<file path="config.mk">
export PLATFORM = asap7
export DESIGN_NAME = pipe_hazard_ctrl
export DESIGN_NICKNAME = d
export VERILOG_FILES = /design/src/rtl/pipe_hazard_ctrl.sv
export SDC_FILE = /design/constraint.sdc
export NUM_CORES = 1
export LEC_CHECK = 0
export BUFFER_PORTS_ARGS = -buffer_cell BUFx3_ASAP7_75t_R
export CAP_MARGIN = 20
export CELL_PAD_IN_SITES_DETAIL_PLACEMENT = 0
export CELL_PAD_IN_SITES_GLOBAL_PLACEMENT = 2
export CORE_ASPECT_RATIO = 1.5
export CORE_MARGIN = 1.5
export CORE_UTILIZATION = 30
export CORNER = BC
export DETAILED_ROUTE_END_ITERATION = 6
export PLACE_DENSITY = 0.88
export SKIP_LAST_GASP = 1
export SYNTH_ARGS = -nofsm -noshare
export SYNTH_HDL_FRONTEND = slang
export SYNTH_SLANG_ARGS = --single-unit
export TNS_END_PERCENT = 5
</file>
<file path="constraint.sdc">
# times in ps, capacitances in fF
create_clock -name clk -period 210 [get_ports clk]
set_input_delay 0 -clock clk [delete_from_list [all_inputs] [get_ports clk]]
set_output_delay 0 -clock clk [all_outputs]
set_load 1 [all_outputs]
</file>
<file path="src/rtl/pipe_hazard_ctrl.sv">
// pipe_hazard_ctrl: load-use/branch/memory-wait hazard control and registered EX forwarding selects.
// Optional HAZ_PERF_CNT_EN adds saturating stall, flush and timeout counters.
module pipe_hazard_ctrl #(
    parameter int MEM_TIMEOUT = 16,
    parameter int CNT_W       = 8
) (
    input  logic       clk,
    input  logic       reset,
    input  logic [4:0] Rn_id,
    input  logic [4:0] Rm_id,
    input  logic       uses_rm_id,
    input  logic [4:0] Rd_ex,
    input  logic       RegWrite_ex,
    input  logic       MemtoReg_ex,
    input  logic [4:0] Rd_mem,
    input  logic       RegWrite_mem,
    input  logic       mem_req,
    input  logic       mem_ready,
    input  logic       branch_taken_mem,
    output logic       pc_en,
    output logic       if_id_en,
    output logic       id_ex_en,
    output logic       ex_mem_en,
    output logic       if_id_flush,
    output logic       id_ex_flush,
    output logic       ex_mem_flush,
    output logic       mem_wb_bubble,
    output logic [1:0] fwdA_ex,
    output logic [1:0] fwdB_ex,
    output logic       mem_err,
`ifdef HAZ_PERF_CNT_EN
    output logic [31:0] stall_cycles,
    output logic [15:0] flush_events,
    output logic [7:0]  timeouts,
`endif
    output logic       in_mem_wait
);
    typedef enum logic {RUN, MEM_WAIT} state_t;

    state_t           state_q, state_d;
    logic [CNT_W-1:0] cnt_q, cnt_d;
    logic [1:0]       fwd_a_q, fwd_a_d, fwd_b_q, fwd_b_d;
    logic             mem_err_q, mem_err_d;
    logic             waiting, freeze, brk, lu, rel, tmo, hold;

    function automatic logic [1:0] fwd_sel(input logic [4:0] src, input logic [4:0] rd_e, input logic ex_ok,
                                           input logic [4:0] rd_m, input logic mem_ok);
        return (ex_ok && rd_e != 5'd31 && rd_e == src) ? 2'b01 :
               (mem_ok && rd_m != 5'd31 && rd_m == src) ? 2'b10 : 2'b00;
    endfunction

    // XZR (r31) never creates a dependency
    assign waiting = state_q == MEM_WAIT;
    assign freeze  = !waiting && mem_req && !mem_ready;
    assign brk     = !waiting && !freeze && branch_taken_mem;
    assign lu      = !waiting && !freeze && !branch_taken_mem && RegWrite_ex && MemtoReg_ex && Rd_ex != 5'd31 &&
                     (Rd_ex == Rn_id || (uses_rm_id && Rd_ex == Rm_id));
    assign rel     = waiting && mem_ready;
    assign tmo     = waiting && !mem_ready && cnt_q == CNT_W'(MEM_TIMEOUT);
    assign hold    = waiting && !rel && !tmo;

    always_ff @(posedge clk or negedge reset) begin
        if (!reset) begin
            state_q   <= RUN;
            cnt_q     <= '0;
            fwd_a_q   <= 2'b00;
            fwd_b_q   <= 2'b00;
            mem_err_q <= 1'b0;
        end else begin
            state_q   <= state_d;
            cnt_q     <= cnt_d;
            fwd_a_q   <= fwd_a_d;
            fwd_b_q   <= fwd_b_d;
            mem_err_q <= mem_err_d;
        end
    end

    always_comb begin
        state_d   = freeze ? MEM_WAIT : (rel || tmo) ? RUN : state_q;
        cnt_d     = freeze ? CNT_W'(1) : (rel || tmo) ? '0 : waiting ? cnt_q + 1'b1 : cnt_q;
        mem_err_d = tmo;
        fwd_a_d   = (brk || lu) ? 2'b00 :
                    (id_ex_en && !ex_mem_flush) ? fwd_sel(Rn_id, Rd_ex, RegWrite_ex && !MemtoReg_ex, Rd_mem, RegWrite_mem) : fwd_a_q;
        fwd_b_d   = (brk || lu) ? 2'b00 :
                    (id_ex_en && !ex_mem_flush) ? fwd_sel(Rm_id, Rd_ex, RegWrite_ex && !MemtoReg_ex, Rd_mem, RegWrite_mem) : fwd_b_q;
    end

    always_comb begin
        pc_en         = !(freeze || hold || lu);
        if_id_en      = !(freeze || hold || lu);
        id_ex_en      = !(freeze || hold);
        ex_mem_en     = !(freeze || hold);
        if_id_flush   = brk;
        id_ex_flush   = brk || lu;
        ex_mem_flush  = brk || tmo;
        mem_wb_bubble = freeze || (waiting && !rel);
        in_mem_wait   = waiting;
    end

    assign fwdA_ex = fwd_a_q;
    assign fwdB_ex = fwd_b_q;
    assign mem_err = mem_err_q;

`ifdef HAZ_PERF_CNT_EN
    logic [31:0] stall_q, stall_d;
    logic [15:0] flush_q, flush_d;
    logic [7:0]  tmo_q, tmo_d;

    always_ff @(posedge clk or negedge reset) begin
        if (!reset) begin
            stall_q <= '0;
            flush_q <= '0;
            tmo_q   <= '0;
        end else begin
            stall_q <= stall_d;
            flush_q <= flush_d;
            tmo_q   <= tmo_d;
        end
    end

    always_comb begin
        stall_d = (!pc_en && stall_q != '1) ? stall_q + 32'd1 : stall_q;
        flush_d = (brk && flush_q != '1) ? flush_q + 16'd1 : flush_q;
        tmo_d   = (tmo && tmo_q != '1) ? tmo_q + 8'd1 : tmo_q;
    end

    assign stall_cycles = stall_q;
    assign flush_events = flush_q;
    assign timeouts     = tmo_q;
`endif
endmodule

</file>
* Yosys cells after proc, flatten, opt, wreduce, memory -nomap -nowiden
Cells that the tools add are included.
Storage, ports and cells: bits in registers 14, input port bits 29, output and inout bits 14, word-level logic and storage cells 69
Operators by class: $add $sub $neg 1, equality and inequality tests 7, mux-type cells 13, reductions and logical operators 43
Operators with widths (number):
- $mux 8 | 3
- $logic_and 1x1->1 | 23
- $eq 5x5->1 | 4
- $mux 2 | 8
- $logic_not 1->1 | 10
- $ne 5x5->1 const B | 2
- $add 8x1->8 const B | 1
- $eq 8x5->1 const B | 1
- $logic_or 1x1->1 | 7
- $reduce_bool 2->1 | 2
- $reduce_bool 3->1 | 1
- $mux 1 | 2

* Longest topological paths before layout
Gate-level depths: netlist of the first run.
depth after elaboration 12, gate-level depth with buffers 8, gate-level depth less buffers 6

* Worst setup path before layout of the first run
No wires, ideal clock.
kind register to output, start point reg cnt_q[0], end point out pc_en, data arrival time 180.9 ps, required time 210.0 ps, path slack 29.1 ps, stages on the path, launching flop included 9, cell sequence DFFASRHQNx1 > BUFx6f > AND2x4 > AND5x2 > AND5x2 > NOR2x2 > INVx5 > AND2x4 > BUFx2
On the way: longest elaborated chain between the ends 7
Ends and longest elaborated chain:
- start, declared | RTL line 41 | logic [CNT_W-1:0] cnt_q, cnt_d;
- start signal, assigned | RTL line 71 | cnt_q <= cnt_d;
- $eq 8x5->1 | RTL line 59 | assign tmo = waiting && !mem_ready && cnt_q == CNT_W'(MEM_TIMEOUT);
- $logic_and 1x1->1 | RTL line 59
- via mem_err_d | RTL line 43 | logic mem_err_q, mem_err_d;
- $logic_not 1->1 | RTL line 60 | assign hold = waiting && !rel && !tmo;
- $logic_and 1x1->1 | RTL line 60
- $logic_or 1x1->1 (2 in a row)
- $logic_not 1->1
- end, declared | RTL line 20 | output logic pc_en,
The timed path passes the listed nets, and every way through them passes these cells.

* Worst setup path after layout of the first run
start point reg cnt_q[6], end point out pc_en
On the way: longest elaborated chain between the ends 7
Ends and longest elaborated chain:
- $eq 8x5->1 | RTL line 59
- $logic_and 1x1->1 | RTL line 59
- via mem_err_d | RTL line 43
- $logic_not 1->1 | RTL line 60
- $logic_and 1x1->1 | RTL line 60
- $logic_or 1x1->1 (2 in a row) | RTL line 89 | pc_en = !(freeze || hold || lu);
- $logic_not 1->1 | RTL line 89
The timed path passes the listed nets, and every way through them passes these cells.

==> impl_metrics.json, run 1 <==
{
  "synth_area_um2": 16.3,
  "layout_commonest_cell": "BUFx3",
  "powerDensity_nw_per_um2": 10800,
  "synth-compound-area-share_pct": 9.46,
  "nets": 214,
  "h-tree-depth": 1,
  "avgViaCountPerCell": 5.20,
  "ys_ff_latch": 14,
  "synth_cell_type_count": 29,
  "drtAntennaViolNets": 0,
  "yosysWarnings": 1,
  "postSynthCellCount": 117,
  "wl_um": 381,
  "area.growth.synth_to_final_pct": 43.7,
  "synth_adder_area_share_pct": 0,
  "max_freq_mhz": 5010,
  "relSlewSlack_pct": 85.5,
  "grt_pass1_vias": 1325,
  "yosysSeqAreaShare_pct": 32.5,
  "slew_viol_final": 0,
  "start_util_pct": 30.6,
  "slowest_delay_ps": 47,
  "layout_common_cells": "BUFx3 (47), INVx1 (15), DFFASRHQNx1 (14), TIEHIx1 (14), XNOR2x2 (12)",
  "criticalPathCategory": "flip-flop to output pin",
  "fin_tns_setup_ps": 0,
  "insertedDiodeCount": 0,
  "rsz0062_at_grt": "false",
  "rows": 33,
  "worst_ep_required_time_ps": 210,
  "numCtsBuffers": 3,
  "grt_max_degree": 15,
  "critPathMaxFanout": 4,
  "crit_chain": "AND2x4 > AND5x2 > AND5x2 > NOR2x2 > INVx5 > AND2x4 > BUFx3",
  "insertion_delay_ps": 31,
  "cts_sinks": 14,
  "irDropWorstVdd_v": 0.00192,
  "p_leak_uw": 0.0137,
  "total_power_uw": 253,
  "min-delay-path-class": "input port to async pin",
  "drc": 0,
  "period_share_pct": 95.1,
  "cts_tree": "built",
  "synth_comb_area_leader": "simple AND/OR/NAND/NOR gates",
  "grt_use_total_pct": 4.44,
  "clk_transition_reported_paths_ps": 19,
  "clock_path_buffers": 2,
  "fp.dieW_um": 9.03,
  "die_y_um": 12.0,
  "drt_pre_antenna_iters": 4,
  "io_pins": 43,
  "core-area_um2": 53.4,
  "grt_pass1_wl_um": 608,
  "gp_congestion": 0.542,
  "ctsRootBufferMaster": "BUFx2",
  "io_buffers": 42,
  "drtIter0Drc": 27,
  "wl_per_cell_um": 1.52,
  "fin_ws_ps": 10.3,
  "cp-end-kind": "output pin",
  "dpl_worst_slack_ps": 31.9,
  "skew_ps": 2.12,
  "post-dp-hpwl_um": 335,
  "setup_violations": 0,
  "crit_slowest_cell": "DFFASRHQNx1",
  "status": "finished, final reports clean",
  "drv_cap": 0,
  "worst_pin_slew_ps": 46.4,
  "drive_gt1_share_pct": 53.3,
  "worstPathArrival_ps": 200,
  "hold_viol_final": 0,
  "min_period_ps": 200,
  "grt-ovfl-total": 0,
  "syn-mean-instance-area_um2": 0.140,
  "route.vias.total": 1300,
  "synth_xor_xnor_area_share_pct": 20.6,
  "synth-simple-area-share_pct": 29.5,
  "die_area_um2": 109,
  "worstSetupStartpointType": "flip-flop"
}
## where the power goes
group / total (uW) / internal (uW) / switching [uW]
Combinational: 108 / 62.6 / 45.5
Clock: 73.4 / 40.6 / 32.8
Sequential: 71.1 / 66.6 / 4.45
Total: 253 / 170 / 82.8
## metal layers
metal / routed length (um) / share of wire, % / GRT usage [%] / vias to the layer above
M1: - / - / - / 513
M2: 129 / 34 / 7.73 / 688
M3: 195 / 51 / 9.66 / 82
M4: 38 / 10 / 2.17 / 17
M5: 17 / 4.5 / 1.92 / 0
M6: 0 / 0 / 0 / 0
M7: 0 / 0 / 0 / -
## path summary, 6_finish.rpt
| check | start | endpoint | slack [ps] | cells past startpoint |
|---|---|---|---|---|
| max | cnt_q[6] | pc_en | 10 | 7 |
| min | reset | cnt_q[2] | 4 | 4 |
| max reg2reg | cnt_q[0] | cnt_q[7] | 32 | 5 |
| min reg2reg | fwdB_ex[1] | fwdB_ex[1] | 48 | 2 |
| max in group asynchronous | reset | in_mem_wait | 194 | 4 |
| min in group clk | RegWrite_mem | fwdB_ex[1] | 6 | 4 |
## logic make-up (layout without fill, tap and decap cells)
group | count (synthesis) | count (layout)
AOI/OAI and AO/OA | 13 | 13
xor gates and xnor gates | 21 | 21
buffers and inverters | 22 | 76
DFF | 14 | 14
other | 1 | 14
and+or+nand+nor | 46 | 46
## cell usage after synthesis
master / n / area [um^2]
OAI22x1: 2 / 0.292
OAI21x1: 2 / 0.233
AND5x1: 2 / 0.233
AND2x4: 2 / 0.292
OA21x2: 3 / 0.306
INVx2: 1 / 0.0583
BUFx6f: 1 / 0.146
TIEHIx1: 1 / 0.0437
AND2x2: 1 / 0.0875
AO21x1: 3 / 0.262
AND3x1: 9 / 0.787
INVx1: 15 / 0.656
AO32x1: 2 / 0.233
DFFASRHQNx1: 14 / 5.31
INVx5: 1 / 0.102
OR2x2: 5 / 0.437
OR3x1: 7 / 0.612
AND4x2: 1 / 0.117
XOR2x2: 9 / 1.44
OA31x2: 1 / 0.219
NOR2x1: 1 / 0.0875
OR5x1: 2 / 0.233
AND5x2: 2 / 0.583
BUFx2: 4 / 0.292
NAND2x1: 8 / 0.700
OR4x1: 3 / 0.306
AND4x1: 2 / 0.204
NOR2x2: 1 / 0.146
XNOR2x2: 12 / 1.92
## critical path: cells and delay by family, from the launching register on
family / cells / cell delay [ps]
DFF: 1 / 47
and+or+nand+nor: 5 / 101
buffers and inverters: 2 / 19
## metrics by stage
stage,hold WS [ps],area [um^2],instances,utilization (%)
after floorplan,-16.9,16.9,130,-
after global placement,4.28,22.2,235,41.7
after detailed placement,4.27,22.2,235,41.7
after CTS,3.87,23.4,249,43.8
after global routing,2.94,23.5,250,44.0
final,3.55,23.5,250,44.0
## flip-flops by register name (all words and copies together) (netlist names)
name and flops:
fwdA_ex 2, fwdB_ex 2, cnt_q 8, in_mem_wait 1, mem_err 1
## layout make-up
type | instances | area (um^2)
inverter | 17 | 0.816
timing repair buffer | 55 | 4.69
tap | 66 | 1.92
tie | 14 | 0.612
fill | 280 | 29.9
multi-input combinational | 80 | 9.74
clock buffer | 4 | 0.394
sequential | 14 | 5.31
## what timing repair did
item / in CTS / in global routing
setup buffers: 2 / 1
endpoints found under the hold margin: 18 / 0
setup endpoints to repair: 2 / 2
hold buffers: 8 / 0
gates resized for setup: 0 / 0
pin swaps: 1 / 3
Note: power is estimated with default switching activity, not from simulation.
==> run 2: changes to the inputs <==
--- a/config.mk
+++ b/config.mk
@@ -11,10 +11,10 @@
 export CELL_PAD_IN_SITES_GLOBAL_PLACEMENT = 2
 export CORE_ASPECT_RATIO = 1.5
 export CORE_MARGIN = 1.5
-export CORE_UTILIZATION = 30
+export CORE_UTILIZATION = 32
 export CORNER = BC
 export DETAILED_ROUTE_END_ITERATION = 6
-export PLACE_DENSITY = 0.88
+export PLACE_DENSITY = 0.93
 export SKIP_LAST_GASP = 1
 export SYNTH_ARGS = -nofsm -noshare
 export SYNTH_HDL_FRONTEND = slang
==> run 2 against run 1 <==
  * Global-route usage increased by 0.34 points
  * Critical path depth did not move
  * Clock power shrank 33%
  * Combinational power about the same
  * Fmax is 1.9% lower
  * First-iteration DRC count increased by 11%
  * Sequential power barely moved
  * Via count fell by 1.2%
  * Clock skew is 0.22 ps lower
  * Final cell count down 2.4%
  * Critical path type unchanged
==> impl_metrics.json, run 2 (synthesis results as in run 1) <==
{
  "status": "finished, final reports clean",
  "route.vias.total": 1285,
  "slew_viol_final": 0,
  "cts_tree": "built",
  "max_freq_mhz": 4910,
  "irDropWorstVdd_v": 0.00491,
  "cts_resized": 0,
  "start_util_pct": 33.8,
  "worst_path_dominant_cell_family": "simple AND/OR/NAND/NOR gates",
  "insertion_delay_ps": 30,
  "post-dp-hpwl_um": 344,
  "h-tree-depth": 1,
  "cp-end-kind": "output pin",
  "grt_max_degree": 15,
  "worst_pin_slew_ps": 47.0,
  "avgViaCountPerCell": 5.27,
  "drtAntennaViolNets": 0,
  "max_flop_register": "cnt_q",
  "rows": 31,
  "rr_worst_depth": 5,
  "largest_reg_flops": 8,
  "r2r_start": "cnt_q[0]",
  "core-area_um2": 48.4,
  "area.growth.synth_to_final_pct": 41.4,
  "hold_slack_ps": 4.40,
  "p_int_uw": 148,
  "slowest_delay_ps": 46,
  "comb_power_share_pct": 47.3,
  "drc": 0,
  "clock_path_buffers": 2,
  "cts_sinks": 14,
  "drt_pre_antenna_iters": 3,
  "seq_power_share_pct": 31.1,
  "io_buffers": 42,
  "skew_ps": 1.89,
  "drv_cap": 0,
  "min_period_ps": 204,
  "grt_pass1_wl_um": 637,
  "path_buf_inv": 2,
  "grt_use_total_pct": 4.78,
  "fillers": 269,
  "drive_gt1_share_pct": 52.7,
  "min-delay-path-class": "input port to async pin",
  "criticalPathCategory": "flip-flop to output pin",
  "wl_um": 386,
  "grt_pass1_vias": 1390,
  "fp.dieW_um": 8.84,
  "setup_violations": 0,
  "p_switching_uw": 80.2,
  "clockPowerShare_pct": 21.6,
  "insertedDiodeCount": 0,
  "crit_slowest_cell": "DFFASRHQNx1",
  "gp_congestion": 0.544,
  "clk_transition_reported_paths_ps": 17,
  "relSlewSlack_pct": 85.3,
  "hold_viol_final": 0,
  "nets": 213,
  "io_pins": 43,
  "critPathMaxFanout": 4,
  "layout_common_cells": "BUFx3 (46), INVx1 (15), DFFASRHQNx1 (14), TIEHIx1 (14), XNOR2x2 (12)",
  "reg2reg_slack_ps": 32,
  "crit_chain": "AND2x4 > AND5x2 > AND5x2 > NOR2x2 > INVx5 > AND2x4 > BUFx3",
  "worstSetupStartpointType": "flip-flop",
  "p_leak_uw": 0.0134,
  "drtIter0Drc": 30,
  "powerDensity_nw_per_um2": 9890,
  "r2r-end": "cnt_q[7]",
  "die_y_um": 11.8,
  "period_share_pct": 96.9,
  "die_area_um2": 104,
  "rsz0062_at_grt": "false",
  "grt-ovfl-total": 0,
  "crit_start": "cnt_q[0]",
  "ctsRootBufferMaster": "BUFx2",
  "numCtsBuffers": 3,
  "wl_per_cell_um": 1.58,
  "worstPathArrival_ps": 204,
  "fin_tns_setup_ps": 0,
  "sw_frac_of_total_pct": 35.1,
  "layout_commonest_cell": "BUFx3",
  "worst_ep_required_time_ps": 210
}
==> run 2: cell types whose count changed in the layout (fill, tap and decap cells not counted), sizes merged <==
| cell | change |
|---|---|
| BUF | -2 |
==> run 2: power by group through the flow <==
stage,registers [uW],clock network [uW],logic [uW]
after floorplan,74.0,0,69.5
after global placement,72.9,0,105
after detailed placement,73.0,0,106
after CTS,71.1,51.0,109
after global routing,71.3,54.5,113
final,71.1,49.5,108
==> run 2: worst reg2reg max path, stage by stage, from the launching register on <==
cell and delay, ps:
DFFASRHQNx1 46, BUFx3 21, OR4x1 31, OR3x1 27, XOR2x2 26, AND2x2 14
==> run 2: worst max path at each step <==
stage | cells after the start | to | slack, ps
floorplan | 8 | pc_en | 29
global placement | 7 | if_id_en | 34
detailed placement | 7 | pc_en | 33
CTS | 7 | pc_en | 0.2
global route | 7 | pc_en | 0.5
finish | 7 | if_id_en | 6
==> run 2: layout make-up <==
cell class | instances | area [um^2] | share of cell area, %
clock buffers | 3 | 0.219 | 0.946
inverters | 17 | 0.816 | 3.53
multi-input cells | 80 | 9.74 | 42.1
flip-flops and latches | 14 | 5.31 | 23.0
well taps | 62 | 1.81 | 7.82
tie cells | 14 | 0.612 | 2.65
repair buffers | 54 | 4.61 | 19.9
==> run 2: timing repair <==
| action | 4_1_cts | 5_1_grt |
|---|---|---|
| endpoints found under the setup margin | 2 | 2 |
| hold buffers | 8 | 0 |
| pin swaps | 0 | 1 |
| setup buffers | 2 | 0 |
| hold endpoints to repair | 18 | 0 |
==> run 2: layer usage <==
layer	wire length, um	vias up	part of all wire, %	track usage [%]
M2	117	682	30	7.96
M6	0	0	0	0
M5	18	0	4.7	2.05
M3	207	78	54	10.8
M4	43	15	11	2.29
M7	0	-	0	0
M1	-	510	-	-
==> run 2: through the flow <==
stage | setup WS (ps) | util [%] | cell area [um^2] | total power (uW) | instances
final | 6.46 | 47.8 | 23.1 | 229 | 244
after global placement | 34.1 | 45.8 | 22.1 | 177 | 231
after CTS | 0.161 | 47.8 | 23.1 | 231 | 244
after detailed placement | 32.6 | 45.8 | 22.1 | 179 | 231
after floorplan | 29.1 | - | 16.9 | 144 | 130
after global routing | 0.496 | 47.8 | 23.1 | 239 | 244
==> run 3: changes to the inputs <==
--- a/config.mk
+++ b/config.mk
@@ -7,7 +7,7 @@
 export LEC_CHECK = 0
 export BUFFER_PORTS_ARGS = -buffer_cell BUFx3_ASAP7_75t_R
 export CAP_MARGIN = 20
-export CELL_PAD_IN_SITES_DETAIL_PLACEMENT = 0
+export CELL_PAD_IN_SITES_DETAIL_PLACEMENT = 2
 export CELL_PAD_IN_SITES_GLOBAL_PLACEMENT = 2
 export CORE_ASPECT_RATIO = 1.5
 export CORE_MARGIN = 1.5
@@ -15,6 +15,7 @@
 export CORNER = BC
 export DETAILED_ROUTE_END_ITERATION = 6
 export PLACE_DENSITY = 0.93
+export REMOVE_ABC_BUFFERS = 1
 export SKIP_LAST_GASP = 1
 export SYNTH_ARGS = -nofsm -noshare
 export SYNTH_HDL_FRONTEND = slang
==> run 3 against run 2 <==
  * Fmax rose by 0.52%
  * Utilization rose by 0.42 points
  * Power rose by 12%
  * Final area rose by 0.88%
  * Non-clock buffer count did not move
  * Final cell count rose by 0.41%
  * Critical path type unchanged
  * Critical endpoint unchanged
  * Largest cell class unchanged
  * Highest routed layer unchanged
==> impl_metrics.json, run 3 (synthesis results as in run 1) <==
{
  "rows": 31,
  "reg2reg_slack_ps": 29,
  "fin_ws_ps": 7.51,
  "cts_tree": "built",
  "clock_path_buffers": 2,
  "max_freq_mhz": 4940,
  "cp-end-kind": "output pin",
  "cts_resized": 0,
  "insertedDiodeCount": 0,
  "area.growth.synth_to_final_pct": 42.6,
  "drt_pre_antenna_iters": 2,
  "grt_pass1_wl_um": 753,
  "slew_viol_final": 0,
  "skew_ps": 2.14,
  "layout.area.seq_um2": 5.31,
  "fin_tns_setup_ps": 0,
  "hold_viol_final": 0,
  "drc": 0,
  "min-delay-path-class": "input port to flip-flop",
  "wl_per_cell_um": 2.02,
  "dpl.cell_count": 232,
  "p_int_uw": 170,
  "min_period_ps": 202,
  "insertion_delay_ps": 32,
  "p_switching_uw": 86.3,
  "p_leak_uw": 0.0136,
  "gp_congestion": 0.517,
  "comb_power_share_pct": 43.1,
  "max_flop_register": "cnt_q",
  "drtAntennaViolNets": 0,
  "r2r_start": "cnt_q[0]",
  "largest_reg_flops": 8,
  "status": "finished, final reports clean",
  "die_y_um": 11.8,
  "powerDensity_nw_per_um2": 11000,
  "layout_commonest_cell": "BUFx3",
  "grt_max_degree": 15,
  "io_buffers": 42,
  "post-dp-hpwl_um": 426,
  "criticalPathCategory": "flip-flop to output pin",
  "worstPathArrival_ps": 202,
  "multiInputGateArea_um2": 9.74,
  "rr_worst_depth": 5,
  "core-area_um2": 48.4,
  "cts_sinks": 14,
  "whs_path_depth": 4,
  "clk_transition_reported_paths_ps": 19,
  "numCtsBuffers": 3,
  "worst_pin_slew_ps": 47.9,
  "avgViaCountPerCell": 5.38,
  "ctsRootBufferMaster": "BUFx2",
  "route.vias.total": 1318,
  "drive_gt1_share_pct": 53.0,
  "rsz0062_at_grt": "false",
  "grt-ovfl-total": 0,
  "nets": 213,
  "wl_um": 495,
  "crit_start": "in_mem_wait",
  "sw_frac_of_total_pct": 33.7,
  "hp-start": "MemtoReg_ex",
  "die_area_um2": 104,
  "seq_power_share_pct": 27.8,
  "grt_use_total_pct": 6.00,
  "worst_ep_required_time_ps": 210,
  "critPathMaxFanout": 4,
  "worstSetupStartpointType": "flip-flop",
  "dpl_worst_slack_ps": 32.7,
  "setup_violations": 0,
  "fp.dieW_um": 8.84,
  "hold_path_end": "fwdB_ex[0]",
  "clockPowerShare_pct": 29.0,
  "layout_common_cells": "BUFx3 (48), INVx1 (15), DFFASRHQNx1 (14), TIEHIx1 (14), XNOR2x2 (12)",
  "fillers": 328,
  "finalNonFillerCells": 245,
  "drv_cap": 0,
  "r2r-end": "cnt_q[7]",
  "grt_pass1_vias": 1447,
  "io_pins": 43,
  "start_util_pct": 33.8,
  "relSlewSlack_pct": 85.0,
  "irDropWorstVdd_v": 0.00562,
  "drtIter0Drc": 34,
  "h-tree-depth": 1,
  "period_share_pct": 96.4
}
run 3: changes by cell type in the layout (fill, tap and decap cells not counted):
cell / delta
BUFx8: +1
BUFx2: -2
BUFx3: +2
run 3: area by class of cell:
class                           count  area share [%]
Multi-Input combinational cell     80            41.8
Sequential cell                    14            22.8
Timing Repair Buffer               54            19.9
Tap cell                           62            7.75
Inverter                           17            3.50
Tie cell                           14            2.63
Clock buffer                        4            1.69
run 3: power groups by stage:
stage / clock (uW) / combinational (uW) / sequential [uW]
global placement: 0 / 106 / 72.9
CTS: 74.8 / 111 / 71.4
finish: 74.4 / 110 / 71.2
detailed placement: 0 / 108 / 73.3
floorplan: 0 / 60.0 / 76.9
global route: 77.5 / 115 / 71.6
run 3: how the worst max path moves through the flow:
| stage | slack [ps] | depth (start not counted) | endpoint |
|---|---|---|---|
| 6_report | 8 | 6 | if_id_en |
| 5_1_grt | 2 | 6 | if_id_en |
| 4_1_cts | 0.7 | 7 | if_id_en |
| 3_5_place_dp | 33 | 7 | if_id_en |
| 3_3_place_gp | 35 | 7 | if_id_en |
| 2_1_floorplan | 33 | 6 | if_id_en |
run 3: metrics by stage:
| stage | util, % | area [um^2] | power [uW] | hold WS [ps] |
|---|---|---|---|---|
| global route | 48.2 | 23.3 | 264 | 0.878 |
| CTS | 48.0 | 23.2 | 257 | 0.438 |
| floorplan | - | 16.5 | 137 | -16.9 |
| finish | 48.2 | 23.3 | 256 | 0.328 |
| detailed placement | 45.9 | 22.2 | 182 | 4.38 |
| global placement | 45.9 | 22.2 | 179 | 4.44 |
run 3: what timing repair did:
item | in CTS | in global routing
hold buffers | 6 | 0
endpoints found under the setup margin | 2 | 2
endpoints found under the hold margin | 18 | 0
pin swaps | 1 | 2
setup buffers | 2 | 1
run 3: layer usage:
layer  global-route usage (%)  wire [um]  vias up
M6                          0          0        0
M2                       8.57        140      721
M4                       3.44         49       15
M5                       1.69         15        0
M1                          -          -      511
M7                          0          0        -
M3                       15.0        289       71
run 3: worst max-delay path: stages (launching register included):
cell         delay, ps
DFFASRHQNx1         52
INVx2               13
AO21x1              24
OR5x1               37
OR2x2               19
AND2x4              14
BUFx3               12
